`config.mk`:
```
export PLATFORM = asap7
export DESIGN_NAME = flatten_scheduler
export DESIGN_NICKNAME = d
export VERILOG_FILES = /design/src/rtl/flatten_pkg.sv /design/src/rtl/mod_counter.sv /design/src/rtl/flatten_scheduler.sv
export SDC_FILE = /design/constraint.sdc
export NUM_CORES = 1
export LEC_CHECK = 0
export BUFFER_PORTS_ARGS = -buffer_cell BUFx2_ASAP7_75t_R
export CORE_MARGIN = 1.5
export CORE_UTILIZATION = 38
export CORNER = WC
export CTS_BUF_LIST = BUFx4_ASAP7_75t_R BUFx8_ASAP7_75t_R
export DETAILED_ROUTE_END_ITERATION = 7
export SYNTH_ARGS = -nofsm -noshare
export SYNTH_HDL_FRONTEND = slang
export SYNTH_HIERARCHICAL = 1
export SYNTH_MINIMUM_KEEP_SIZE = 0
export SYNTH_SLANG_ARGS = --single-unit
```
`constraint.sdc`:
```
# times in ps, capacitances in fF
create_clock -name clk -period 520 [get_ports clk]
set_input_delay 26 -clock clk [delete_from_list [all_inputs] [get_ports clk]]
set_output_delay 26 -clock clk [all_outputs]
set_load 2 [all_outputs]
```
`src/rtl/flatten_pkg.sv`:
```
// flatten_pkg: shared state type and counter sizing for the flatten scheduler
package flatten_pkg;
  typedef enum logic [1:0] {IDLE, ISSUE, DRAIN} state_t;
  function automatic int cnt_w(input int m);
    return m > 1 ? $clog2(m) : 1;
  endfunction
endpackage

```
`src/rtl/mod_counter.sv`:
```
// mod_counter: enabled modulo counter, wrap_o flags the enabled terminal count
module mod_counter import flatten_pkg::*; #(
  parameter int Modulus = 2
) (
  input  logic                      clk,
  input  logic                      res_n,
  input  logic                      en_i,
  output logic [cnt_w(Modulus)-1:0] cnt_o,
  output logic                      wrap_o
);
  localparam int W = cnt_w(Modulus);
  logic [W-1:0] cnt_q, cnt_d;
  assign wrap_o = en_i && cnt_q == W'(Modulus - 1);
  assign cnt_d  = wrap_o ? '0 : cnt_q + W'(en_i);
  assign cnt_o  = cnt_q;
  always_ff @(posedge clk or negedge res_n)
    if (!res_n) cnt_q <= '0;
    else        cnt_q <= cnt_d;
endmodule

```
`src/rtl/flatten_scheduler.sv`:
```
// flatten_scheduler: slices each accepted pixel group into NumOfInputs-wide slots
// for the flattening layer, then drains the layer with zero-data slots.
module flatten_scheduler import flatten_pkg::*; #(
  parameter int BitSize        = 4,
  parameter int ImageSize      = 4,
  parameter int NumOfImages    = 4,
  parameter int NumOfInputs    = 2,
  parameter int CyclesPerPixel = 2
) (
  input  logic                             clk,
  input  logic                             res_n,
  input  logic                             start,
  input  logic                             in_valid,
  output logic                             in_ready,
  input  logic [NumOfImages*BitSize-1:0]   in_data,
  output logic [NumOfImages-1:0]           fl_valid,
  output logic [NumOfInputs*BitSize-1:0]   fl_data,
  input  logic                             fl_out_valid,
  output logic                             fl_out_ready,
  input  logic                             ds_ready,
  output logic                             busy,
  output logic                             done
);
  localparam int GW = NumOfInputs * BitSize;
  localparam int SW = cnt_w(CyclesPerPixel);
  localparam int PW = cnt_w(ImageSize);

  if (CyclesPerPixel != NumOfImages / NumOfInputs || NumOfImages % NumOfInputs != 0) begin : g_bad_cfg
    $error("flatten_scheduler: CyclesPerPixel must equal NumOfImages/NumOfInputs");
  end

  state_t                       state_q, state_d;
  logic                         held_q, held_d;
  logic [NumOfImages*BitSize-1:0] data_q, data_d;
  logic                         done_q, done_d;
  logic [SW-1:0]                slot;
  logic [PW-1:0]                pix;
  logic                         stall, slot_en, slot_wrap, pix_wrap, slot_last, pix_last, accept;

  mod_counter #(.Modulus(CyclesPerPixel)) u_slot (
    .clk(clk), .res_n(res_n), .en_i(slot_en), .cnt_o(slot), .wrap_o(slot_wrap)
  );
  mod_counter #(.Modulus(ImageSize)) u_pix (
    .clk(clk), .res_n(res_n), .en_i(slot_wrap), .cnt_o(pix), .wrap_o(pix_wrap)
  );

  assign stall        = fl_out_valid && !ds_ready;
  assign fl_out_ready = ds_ready;
  assign slot_last    = slot == SW'(CyclesPerPixel - 1);
  assign pix_last     = pix == PW'(ImageSize - 1);
  assign slot_en      = !stall && (state_q == DRAIN || (state_q == ISSUE && held_q));
  // The final pixel's group must not overlap a new acceptance: nothing would ever issue it.
  assign in_ready     = state_q == ISSUE && !stall && (!held_q || (slot_last && !pix_last));
  assign accept       = in_valid && in_ready;
  assign busy         = state_q != IDLE;
  assign done         = done_q;
  assign fl_valid     = slot_en ? NumOfImages'({NumOfInputs{1'b1}}) << (NumOfInputs * int'(slot)) : '0;
  assign fl_data      = (state_q == ISSUE && held_q) ? data_q[int'(slot)*GW +: GW] : '0;

  always_comb begin
    state_d = state_q;
    held_d  = (state_q == ISSUE && slot_wrap) ? 1'b0 : held_q;
    data_d  = accept ? in_data : data_q;
    done_d  = pix_wrap && state_q == DRAIN;
    if (accept) held_d = 1'b1;
    if (state_q == IDLE && start && !done_q) state_d = ISSUE;
    if (pix_wrap) state_d = state_q == ISSUE ? DRAIN : IDLE;
  end

  always_ff @(posedge clk or negedge res_n)
    if (!res_n) begin
      state_q <= IDLE;
      held_q  <= 1'b0;
      data_q  <= '0;
      done_q  <= 1'b0;
    end else begin
      state_q <= state_d;
      held_q  <= held_d;
      data_q  <= data_d;
      done_q  <= done_d;
    end
endmodule
```
; ---- After elaboration in Yosys (flattened, before gate mapping)
; Cells that the tools add are included.
[op_classes]
add_sub_neg = 2
n_eq_ne = 3
shift = 2
mux = 9
n_reduce_logical = 24
[op_table]
columns = op, n
row1 = 16-bit by 5-bit indexed part select with 8-bit output, 1
row2 = 1-bit logical AND, 13
row3 = 2-bit 2-to-1 mux, 4
row4 = 8-bit 2-to-1 mux, 1
row5 = 2-bit nonzero test, 3
row6 = 1-bit zero test, 5
row7 = 2-bit == test (second input constant), 2
row8 = 4-bit 2-to-1 mux, 1
row9 = 2-bit by 2-bit left shift with 4-bit output (first input constant), 1
row10 = 1-bit 2-to-1 mux, 3
row11 = 2-bit by 1-bit adder with 2-bit output, 1
row12 = 2-bit by 1-bit == test with 1-bit output (second input constant), 1
row13 = 2-bit zero test, 1
row14 = 1-bit logical OR, 2
row15 = 1-bit adder, 1
[word_totals]
ff_bits = 23
input_bits = 22
output_inout_bits = 16
wordCells = 46

; ---- Longest topological paths before layout
; Gate-level depths: netlist (run 1).
[depth]
ltp_word = 8
depth_mapped = 9
ltp_nobuf = 7

; ---- Hierarchy
; The synthesis (run 1) kept the hierarchy.
[modules_own_cells]
columns = module, instances, cells_per_inst, area_per_inst_um2, seq_area_each_um2
row1 = flatten_scheduler, 1, 131, 17.350, 7.582
row2 = mod_counter at u_pix, 1, 10, 1.633, 0.758
row3 = mod_counter at u_slot, 1, 5, 0.831, 0.379

; ---- Worst setup path after synthesis (run 1)
; OpenSTA, ideal clock, no wires.
[synth_timing]
kind = register to register
start = register state_q[0]
end = register state_q[1]
arrival_time_ps = 427.0
required_ps = 485.3
slack_ps = 58.3
path_stages_with_launch = 10
n_path_buf = 2
synth_period_minus_slack_ps = 461.7
cell_sequence = DFFASRHQNx1 -> INVx3 -> AND3x1 -> OA22x2 -> BUFx2 -> AND2x4 -> AND3x1 -> BUFx6f -> AND3x1 -> AO21x1
[synth_between]
elab_chain_len = 7
elab_cells_between_ends = 13
classes_between = eq/ne: 2 / mux: 2 / reduce/logical: 9
[synth_rtl]
columns = item, line_no
row1 = start: declaration, flatten_scheduler.sv:32  ; state_t state_q, state_d;
row2 = start signal: assignment, flatten_scheduler.sv:77  ; state_q <= state_d;
row3 = 2-bit by 1-bit == test with 1-bit output, flatten_scheduler.sv:51  ; assign slot_en = !stall && (state_q == DRAIN || (state_q == ISSUE && held_q));
row4 = 1-bit logical AND, flatten_scheduler.sv:51
row5 = 1-bit logical OR *, flatten_scheduler.sv:51
row6 = 1-bit logical AND *, flatten_scheduler.sv:51
row7 = via slot_en, flatten_scheduler.sv:38  ; logic stall, slot_en, slot_wrap, pix_wrap, slot_last, pix_last, accept;
row8 = 1-bit logical AND *, mod_counter.sv:13  ; assign wrap_o = en_i && cnt_q == W'(Modulus - 1);
row9 = via slot_wrap, flatten_scheduler.sv:38
row10 = 1-bit logical AND *, mod_counter.sv:13
row11 = via pix_wrap, flatten_scheduler.sv:38
row12 = 2-bit 2-to-1 mux / 2-bit nonzero test (equally long branches), -
; The timed path passes the listed nets; every way through them passes the cells marked *.
; A chain may end at the register's enable or synchronous reset.

; ---- Worst setup path after layout (run 1)
[layout_timing]
start = register u_slot.cnt_q (netlist: u_slot/cnt_o)
end = output in_ready
[layout_between]
elab_chain_len = 3
[layout_rtl]
columns = item, line_no
row1 = start: declaration, mod_counter.sv:12  ; logic [W-1:0] cnt_q, cnt_d;
row2 = start signal: assignment, mod_counter.sv:18  ; else cnt_q <= cnt_d;
row3 = 1-bit logical AND, flatten_scheduler.sv:53  ; assign in_ready = state_q == ISSUE && !stall && (!held_q || (slot_last && !pix_last));
row4 = 1-bit logical OR, flatten_scheduler.sv:53
row5 = 1-bit logical AND, flatten_scheduler.sv:53
row6 = end: declaration, flatten_scheduler.sv:14  ; output logic in_ready,
; Every way passes these cells.

==> results of run 1 <==
## kinds of logic (layout without fill, tap and decap cells)
group                     Yosys count  after routing  share of synthesized area, %
DFF                                23             23                          44.0
other                               3             23                         0.662
buffers and inverters              48             87                          16.7
xor gates and xnor gates            2              2                          1.69
AOI/OAI and AO/OA                  31             31                          16.4
and+or+nand+nor                    39             39                          20.5
## per-stage QoR
| stage | util, % | hold WS [ps] | cell area [um2] | setup WS (ps) |
|---|---|---|---|---|
| floorplan | - | -2.25 | 20.7 | 58.3 |
| global placement | 45.7 | 59.3 | 23.0 | 88.6 |
| detailed placement | 45.7 | 60.4 | 23.0 | 82.6 |
| CTS | 49.1 | 3.33 | 24.8 | 28.4 |
| global route | 49.1 | 3.61 | 24.8 | 13.8 |
| finish | 49.1 | 5.58 | 24.8 | 31.8 |
## critical path, delay by kind of cell, from the launching register on
kind,cells,cell delay (ps)
AO/OA/AOI/OAI,1,80
flip-flops,1,120
buffers and inverters,3,147
AND/OR/NAND/NOR,1,37
## area by class of cell
| type | count | share of cell area, % |
|---|---|---|
| Inverter | 26 | 5.24 |
| Tap cell | 52 | 6.12 |
| Timing Repair Buffer | 57 | 16.8 |
| Clock buffer | 4 | 1.65 |
| Tie cell | 23 | 4.06 |
| Multi-Input combinational cell | 72 | 30.9 |
| Sequential cell | 23 | 35.2 |
## power groups by stage
stage	clock (W)	combinational, W	sequential [W]
global route	0.0000243	0.000145	0.0000839
CTS	0.0000234	0.000139	0.0000827
detailed placement	0	0.000136	0.0000840
finish	0.0000228	0.000137	0.0000826
floorplan	0	0.000130	0.0000818
global placement	0	0.000135	0.0000835
## routing by layer
layer	vias up	track usage [%]
M1	559	-
M2	761	11.2
M3	76	8.68
M4	23	1.15
M5	0	2.52
M6	0	0
M7	-	0
## registers in the layout, summed over array words and instances (netlist names)
signal        count
data_q           16
held_q            1
u_slot/cnt_o      1
done              1
u_pix/cnt_o       2
state_q           2
## worst min-delay path by stage
stage                from         end  slack [ps]
global placement    res_n        done          59
CTS                 start  state_q[0]           3
floorplan           res_n   data_q[0]          -2
finish              start  state_q[0]           6
global route        start  state_q[0]           4
detailed placement  res_n        done          60
## cells in the final DEF, fill, tap and decap left out
master,count
BUFx2,57
AOI21x1,2
OA21x2,1
AND4x2,7
AO21x1,9
AO21x2,8
NAND3x2,1
AND2x2,4
NAND2x1,10
INVx1,22
DFFASRHQNx1,23
OA22x2,1
OA211x2,9
XNOR2x1,1
INVx4,3
INVx3,1
OAI21x1,1
AND3x1,6
TIEHIx1,23
AND4x1,9
NOR2x2,1
AND2x4,1
XNOR2x2,1
BUFx4,4
## what timing repair did
action / in CTS / in global routing
endpoints found under the hold margin: 39 / 0
setup buffers: 0 / 0
hold buffers: 18 / 0
==> summary.md, run 1 <==
The run finished with clean final reports. The area growth from synthesis to layout is 24.9%. Per report_power, the sequential group accounts for 34.1% of the total. The number of global-route vias before repair came out at 1363.

The power per unit of standard cell area works out to 9800 nW/um2. The layout cell share with drive strength beyond 1 works out to 48.3%. The most used flip-flop cell after synthesis is DFFASRHQNx1.

The final critical path takes up 93.9% of the cycle. The post-layout instance count excluding filler cells is 257, and the total wire length is 393 um. For the final weighted congestion of routability-driven global placement, the log shows 0.521.

The cell with the largest stage delay on the worst path was DFFASRHQNx1. The total of endpoints with negative setup slack in the final report is 0, and the net switching share of the total power is 39.7%. Along the worst path, the maximum fanout reaches 16.

The share of synthesized area in the top cell type comes to 44.0%. The worst reg2reg path depth is 7, and the via count is 1419. The worst ir drop on vdd was 2.10 mV.

The tools report the cell at the root of the clock tree as BUFx4. The smallest clock period supported by the final layout is computed as 488 ps. The number of different library cells used by synthesis comes to 27.

The leakage power of the design is 234 nW, and the final number of hold-violating endpoints is 0. The commonest cells after synthesis are DFFASRHQNx1 (23), INVx1 (22), BUFx2 (16). After detailed routing, the number of remaining DRC violations is 0.

For this design the total switching power over the nets is 0.0000963 W. Count of nets left with antenna violations after detail routing: 0. TritonCTS built the clock tree.

The delay of the slowest critical-path stage is 120 ps, and the via-per-instance ratio is 5.52. Nature of the critical path endpoint: an output port. During placement, the flow inserted port buffers numbering 37. The first global-routing pass estimated 627 um of wire.

The clock arrives with 2.69 ps of skew. Gates resized during post-CTS repair numbered 0. The number of standard-cell rows in the floorplan was 26; the highest clock rate was 2050 MHz.

For the register area, the log shows 8.72 um2. The number of nets in the final layout was 228. In this run the deepest clock path goes through 2 buffers. The layout has 291 filler cells.

The capturing instance or port of the critical path was in_ready. For the pin with the worst max-slew slack, the measured transition is 151 ps. In the final layout, the multi-input gates occupy 7.65 um2.

Average size of a mapped cell: 0.136 um2. Cell accounting for the most synthesized area: DFFASRHQNx1. Global routing used 4.79% of the available tracks across all layers. The number of cells traversed by the worst hold path works out to 3. The worst register-to-register path begins at state_q[1]. The tools report the part of the power in the clock network as 9.4%. The cell with the most instances after synthesis is DFFASRHQNx1.

The number of instances in the synthesized netlist came out at 146. The number of top-level pins came out at 38. The number of levels in the clock H-tree is 1. The highest metal layer carrying signal wires in the routed design is M5. The total area inside the core boundary comes to 50.4 um2. Clock-pin slew of the registers on the worst-case setup and hold paths: 35 ps. For the clock network latency to the later pin of the worst-skew pair, the log shows 75 ps. The floorplan step set the die width to 10.2 um. The combinational fraction of design power was 56.5%; the critical path data arrival time was 462 ps.

Traced cell by cell, the critical path runs through INVx4 -> AO21x1 -> BUFx2 -> AND2x2 -> BUFx2. The post-synthesis sequential area ratio is 44.0%. The synthesized design contains 23 register bits. The number of antenna diodes in the final layout is 0. Start-to-end type of the worst setup path: reg2out. The post-detailed-placement half-perimeter wirelength is 309 um, and the number of clock sinks is 23.

The classification of the worst-slack hold path is in2reg. Wire segments on M4 add up to 28 um in the final route. The run gives 235 as the count of placed standard cells including taps. For this run, asynchronously set or reset flops after synthesis account for 100%. The die footprint is 104 um2, and the number of warning messages in the yosys log is 34.

The run gives 0 ps as the aggregate negative setup slack. The worst setup path is launched from a flip-flop. The die is 10.2 um tall. The synthesized area came out at 19.8 um2.

Cell seen most often among critical-path stages: BUFx2. In this run the tightest slew margin relative to its limit is 53.0%. The max-cap violation count was 0. The setup check on the worst reg-to-reg path leaves a slack of 81 ps. The logs give 39.3% for the initial standard-cell utilization of the core and 0.000146 W for the internal power component. The critical path starts at u_slot/cnt_o.

After detailed routing, the average wire length per cell comes to 1.53 um. The capture instance of the worst register-to-register path was state_q[1]. For the total clock buffers created by CTS, the log shows 3. Setup repair after global routing left no endpoint under its margin. For this block, wires on M2 add up to 167 um.

The run gives 3 as the count of TritonRoute iterations in the first routing pass. The detailed-routed wire length on M3 came out at 168 um. For this run the aggregate overflow at the end of global routing stands at 0. Data on the critical path is required at its endpoint by 494 ps.

Overall power consumption after layout is estimated at 0.000242 W. Sorting the synthesized cells by area gives the leading types as DFFASRHQNx1 (44%), BUFx2 (5.9%), OA211x2 (5.3%), INVx1 (4.9%), AND4x1 (4.6%). The tools report the violation count after the first detailed-routing iteration as 12. The final max-slew violation count is 0, and the largest net degree at the start of global routing is 24.
No activity file was read; power rests on OpenSTA's default activity.
==> run 2, diff against run 1 <==
--- a/config.mk
+++ b/config.mk
@@ -5,12 +5,12 @@
 export SDC_FILE = /design/constraint.sdc
 export NUM_CORES = 1
 export LEC_CHECK = 0
-export BUFFER_PORTS_ARGS = -buffer_cell BUFx2_ASAP7_75t_R
-export CORE_MARGIN = 1.5
+export CORE_MARGIN = 3
 export CORE_UTILIZATION = 38
 export CORNER = WC
 export CTS_BUF_LIST = BUFx4_ASAP7_75t_R BUFx8_ASAP7_75t_R
 export DETAILED_ROUTE_END_ITERATION = 7
+export DONT_BUFFER_PORTS = 1
 export SYNTH_ARGS = -nofsm -noshare
 export SYNTH_HDL_FRONTEND = slang
 export SYNTH_HIERARCHICAL = 1
==> run 2 against run 1 <==
Sequential share of layout area grew 0.19 points. Utilization grew 1.7 points. Largest cell class unchanged. Sequential power is essentially flat. Hold slack lost 2.6 ps. Register-to-register slack lost 34 ps. Power grew 3.9%. Highest routed layer unchanged. Clock power is essentially flat. Die area grew 67%. Clock-buffer cell count is the same. Setup slack gained 16 ps. Maximum frequency grew 3.4%. Critical path type is now reg2reg.
==> summary.md, run 2 (synthesis gave the netlist of run 1 again) <==
Overall die height: 13.2 um (+29%). Cell area reported after detailed placement: 20.4 um2 (-12%). The layout cell share with drive strength beyond 1 is 48.0% (-0.25 points), and the delay of the slowest critical-path stage is 112 ps (-8 ps). The largest net degree at the start of global routing was 24 (unchanged); the number of standard-cell rows in the floorplan was 25 (-3.8%). The number of clock sinks was 23 (unchanged).

The start-to-end type of the worst setup path was reg2reg. The die footprint was 175 um2 (+67%). The cell at the root of the clock tree is BUFx4. The post-detailed-placement half-perimeter wirelength is 337 um (+8.8%), and the multi-input combinational cell area is 7.65 um2 (unchanged). The required arrival time at the worst endpoint was 570 ps (+76 ps); the highest clock rate was 2120 MHz (+3.4%).

The area inside the core boundary came out at 48.5 um2 (-3.8%). The count of placed standard cells including taps was 197 (-16%); the via-per-instance ratio was 5.68 (+2.8%). The tools report the total of fill cells in the finished design as 273 (-6.2%). The clock-pin slew of the registers on the worst-case setup and hold paths is 37 ps (about the same), and the final max-slew violation count is 0 (unchanged). The growth of design area from synthesis to finish came out at 24.3%. The tools report the total non-filler cell area in the finished layout as 24.6 um2 (-0.53%). The headroom to the max-slew limit is 52.5% (-0.45 points). The run gives 0 (unchanged) as the count of nets left with antenna violations after detail routing.

The run gives 1 (unchanged) as the number of levels in the clock H-tree. TritonCTS built the clock tree. The post-cts repair resize count is 0 (unchanged).

The number of flip-flops in the largest register is 16 (unchanged), and the slew at the pin closest to its max-slew limit is 152 ps (+1.46 ps). STA classifies the critical path startpoint as a flip-flop. The run gives 3 (unchanged) as the count of TritonRoute iterations in the first routing pass. For the combined global-route utilization of all metal layers, the log shows 3.16% (-1.6 points).

The leading cell type in the layout, fill and taps excluded was BUFx2. The final period demand of the worst path was 472 ps (-16.0 ps). The clock network latency to the later pin of the worst-skew pair came out at 76 ps (about the same). The cell seen most often among critical-path stages was BUFx2.

Initial standard-cell utilization of the core: 40.9% (+1.6 points). The final worst hold slack is 2.97 ps (-2.61 ps), and the share of the cycle needed by the critical path after routing is 90.8% (-3.1 points). Final number of hold-violating endpoints: 0 (unchanged). Kind of cell adding the most delay to the critical path: buffers and inverters.

The run gives 522 ps (+60 ps) as the critical path data arrival time. The flow ran to the end, and the final reports show no timing, DRC or antenna violations. In the layout the commonest cells are BUFx2 (56), DFFASRHQNx1 (23), TIEHIx1 (23), INVx1 (22), NAND2x1 (10). The number of port buffers works out to 0 (-100%).

The critical path goes through INVx4 -> NAND2x1 -> AO21x1 -> BUFx2 -> AND4x2 -> BUFx2 -> AO21x1 -> BUFx2. The run gives 242 nW (+3.7%) as the leakage power of the design. Setup repair after global routing left no endpoint under its margin. The tools report the number of nets in the final layout as 227 (-0.44%). The register area is 8.72 um2 (unchanged), and the post-layout instance count excluding filler cells is 254 (-1.2%). The final weighted congestion of routability-driven global placement is 0.509 (-2.1%).

The worst setup path is captured at a flip-flop. The clock skew came out at 4.08 ps (+1.39 ps). The total clock buffers created by CTS was 3 (unchanged); the total of endpoints with negative setup slack in the final report was 0 (unchanged).

For this design, the slowest cell found on the critical path is DFFASRHQNx1. The number of buffers and inverters on the critical path is 4 (+1), and the chip width is 13.2 um (+29%). The violation count after the first detailed-routing iteration is 61 (+49). Via count: 1442 (+1.6%).

The largest fanout on the critical path was 12 (-4). The run gives 2 (unchanged) as the number of buffers between clock root and the deepest sink. The average wire per cell in the routed design is 1.80 um (+18%), and the count of inserted antenna diode cells is 0 (unchanged). The number of design rule violations left after detail routing was 0 (unchanged). Worst ir drop on vdd: 1.78 mV (-15%). The logs give 0 ps (unchanged) for the aggregate negative setup slack and 1390 (+2.0%) for the number of global-route vias before repair. The run gives 703 um (+12%) as the first-pass GRT wire length.

The classification of the worst-slack hold path was in2reg. The tools report the total wire length as 458 um (+17%). The remaining global-route overflow came out at 0 (unchanged). The number of top-level pins was 38 (unchanged). The power per unit of standard cell area is 10200 nW/um2 (+4.4%), and the max-cap violation count is 0 (unchanged). The register with the most flip-flops in the final layout is data_q.
run 2: cell types whose count changed in the layout (fill, tap and decap cells not counted):
cell	previous run	this run
BUFx2	57	56
run 2: worst min-delay path, delay by kind of cell:
| family | cells | cell delay (ps) |
|---|---|---|
| compound gates | 1 | 35 |
| buf+inv | 1 | 23 |
| simple gates | 1 | 23 |
run 2: repair_timing:
item,CTS,global route
hold buffers,53,0
setup buffers,0,0
setup endpoints to repair,0,0
hold endpoints to repair,42,0
run 2: stage by stage:
step	util, %	power, W	worst slack (ps)
finish	50.8	0.000252	47.7
floorplan	-	0.000212	58.3
CTS	50.8	0.000253	47.8
detailed placement	42.0	0.000204	84.5
global route	50.8	0.000263	31.6
global placement	42.0	0.000203	97.3
run 2: layout make-up:
cell class,count,share of cell area [%]
clock buffer,4,1.66
inverter,26,5.27
multi-input combinational,72,31.1
sequential,23,35.4
tap,50,5.92
tie,23,4.09
timing repair buffer,56,16.6
run 2: path summary, 6_finish.rpt:
check | start | to | slack [ps] | cells after the start
min reg2reg | data_q[10] | data_q[10] | 84 | 1
max reg2reg | u_pix/cnt_o[0] | data_q[11] | 48 | 8
max in group asynchronous | res_n | data_q[2] | 469 | 3
min in group asynchronous | res_n | state_q[1] | 12 | 3
max | u_pix/cnt_o[0] | data_q[11] | 48 | 8
min | start | state_q[0] | 3 | 3
run 2: where the power goes:
group	switching [W]	total [W]	internal, W	leakage [nW]
combinational	0.0000732	0.000146	0.0000731	182
clock	0.0000122	0.0000231	0.0000108	6.60
sequential	0.0000142	0.0000823	0.0000681	54.1
run 2: layer usage:
layer / vias up / GRT usage [%] / wire [um]
M1: 556 / - / -
M2: 771 / 6.24 / 163
M3: 89 / 5.74 / 208
M4: 26 / 2.24 / 63
M5: 0 / 1.32 / 22
M6: 0 / 0 / 0
M7: - / 0 / 0
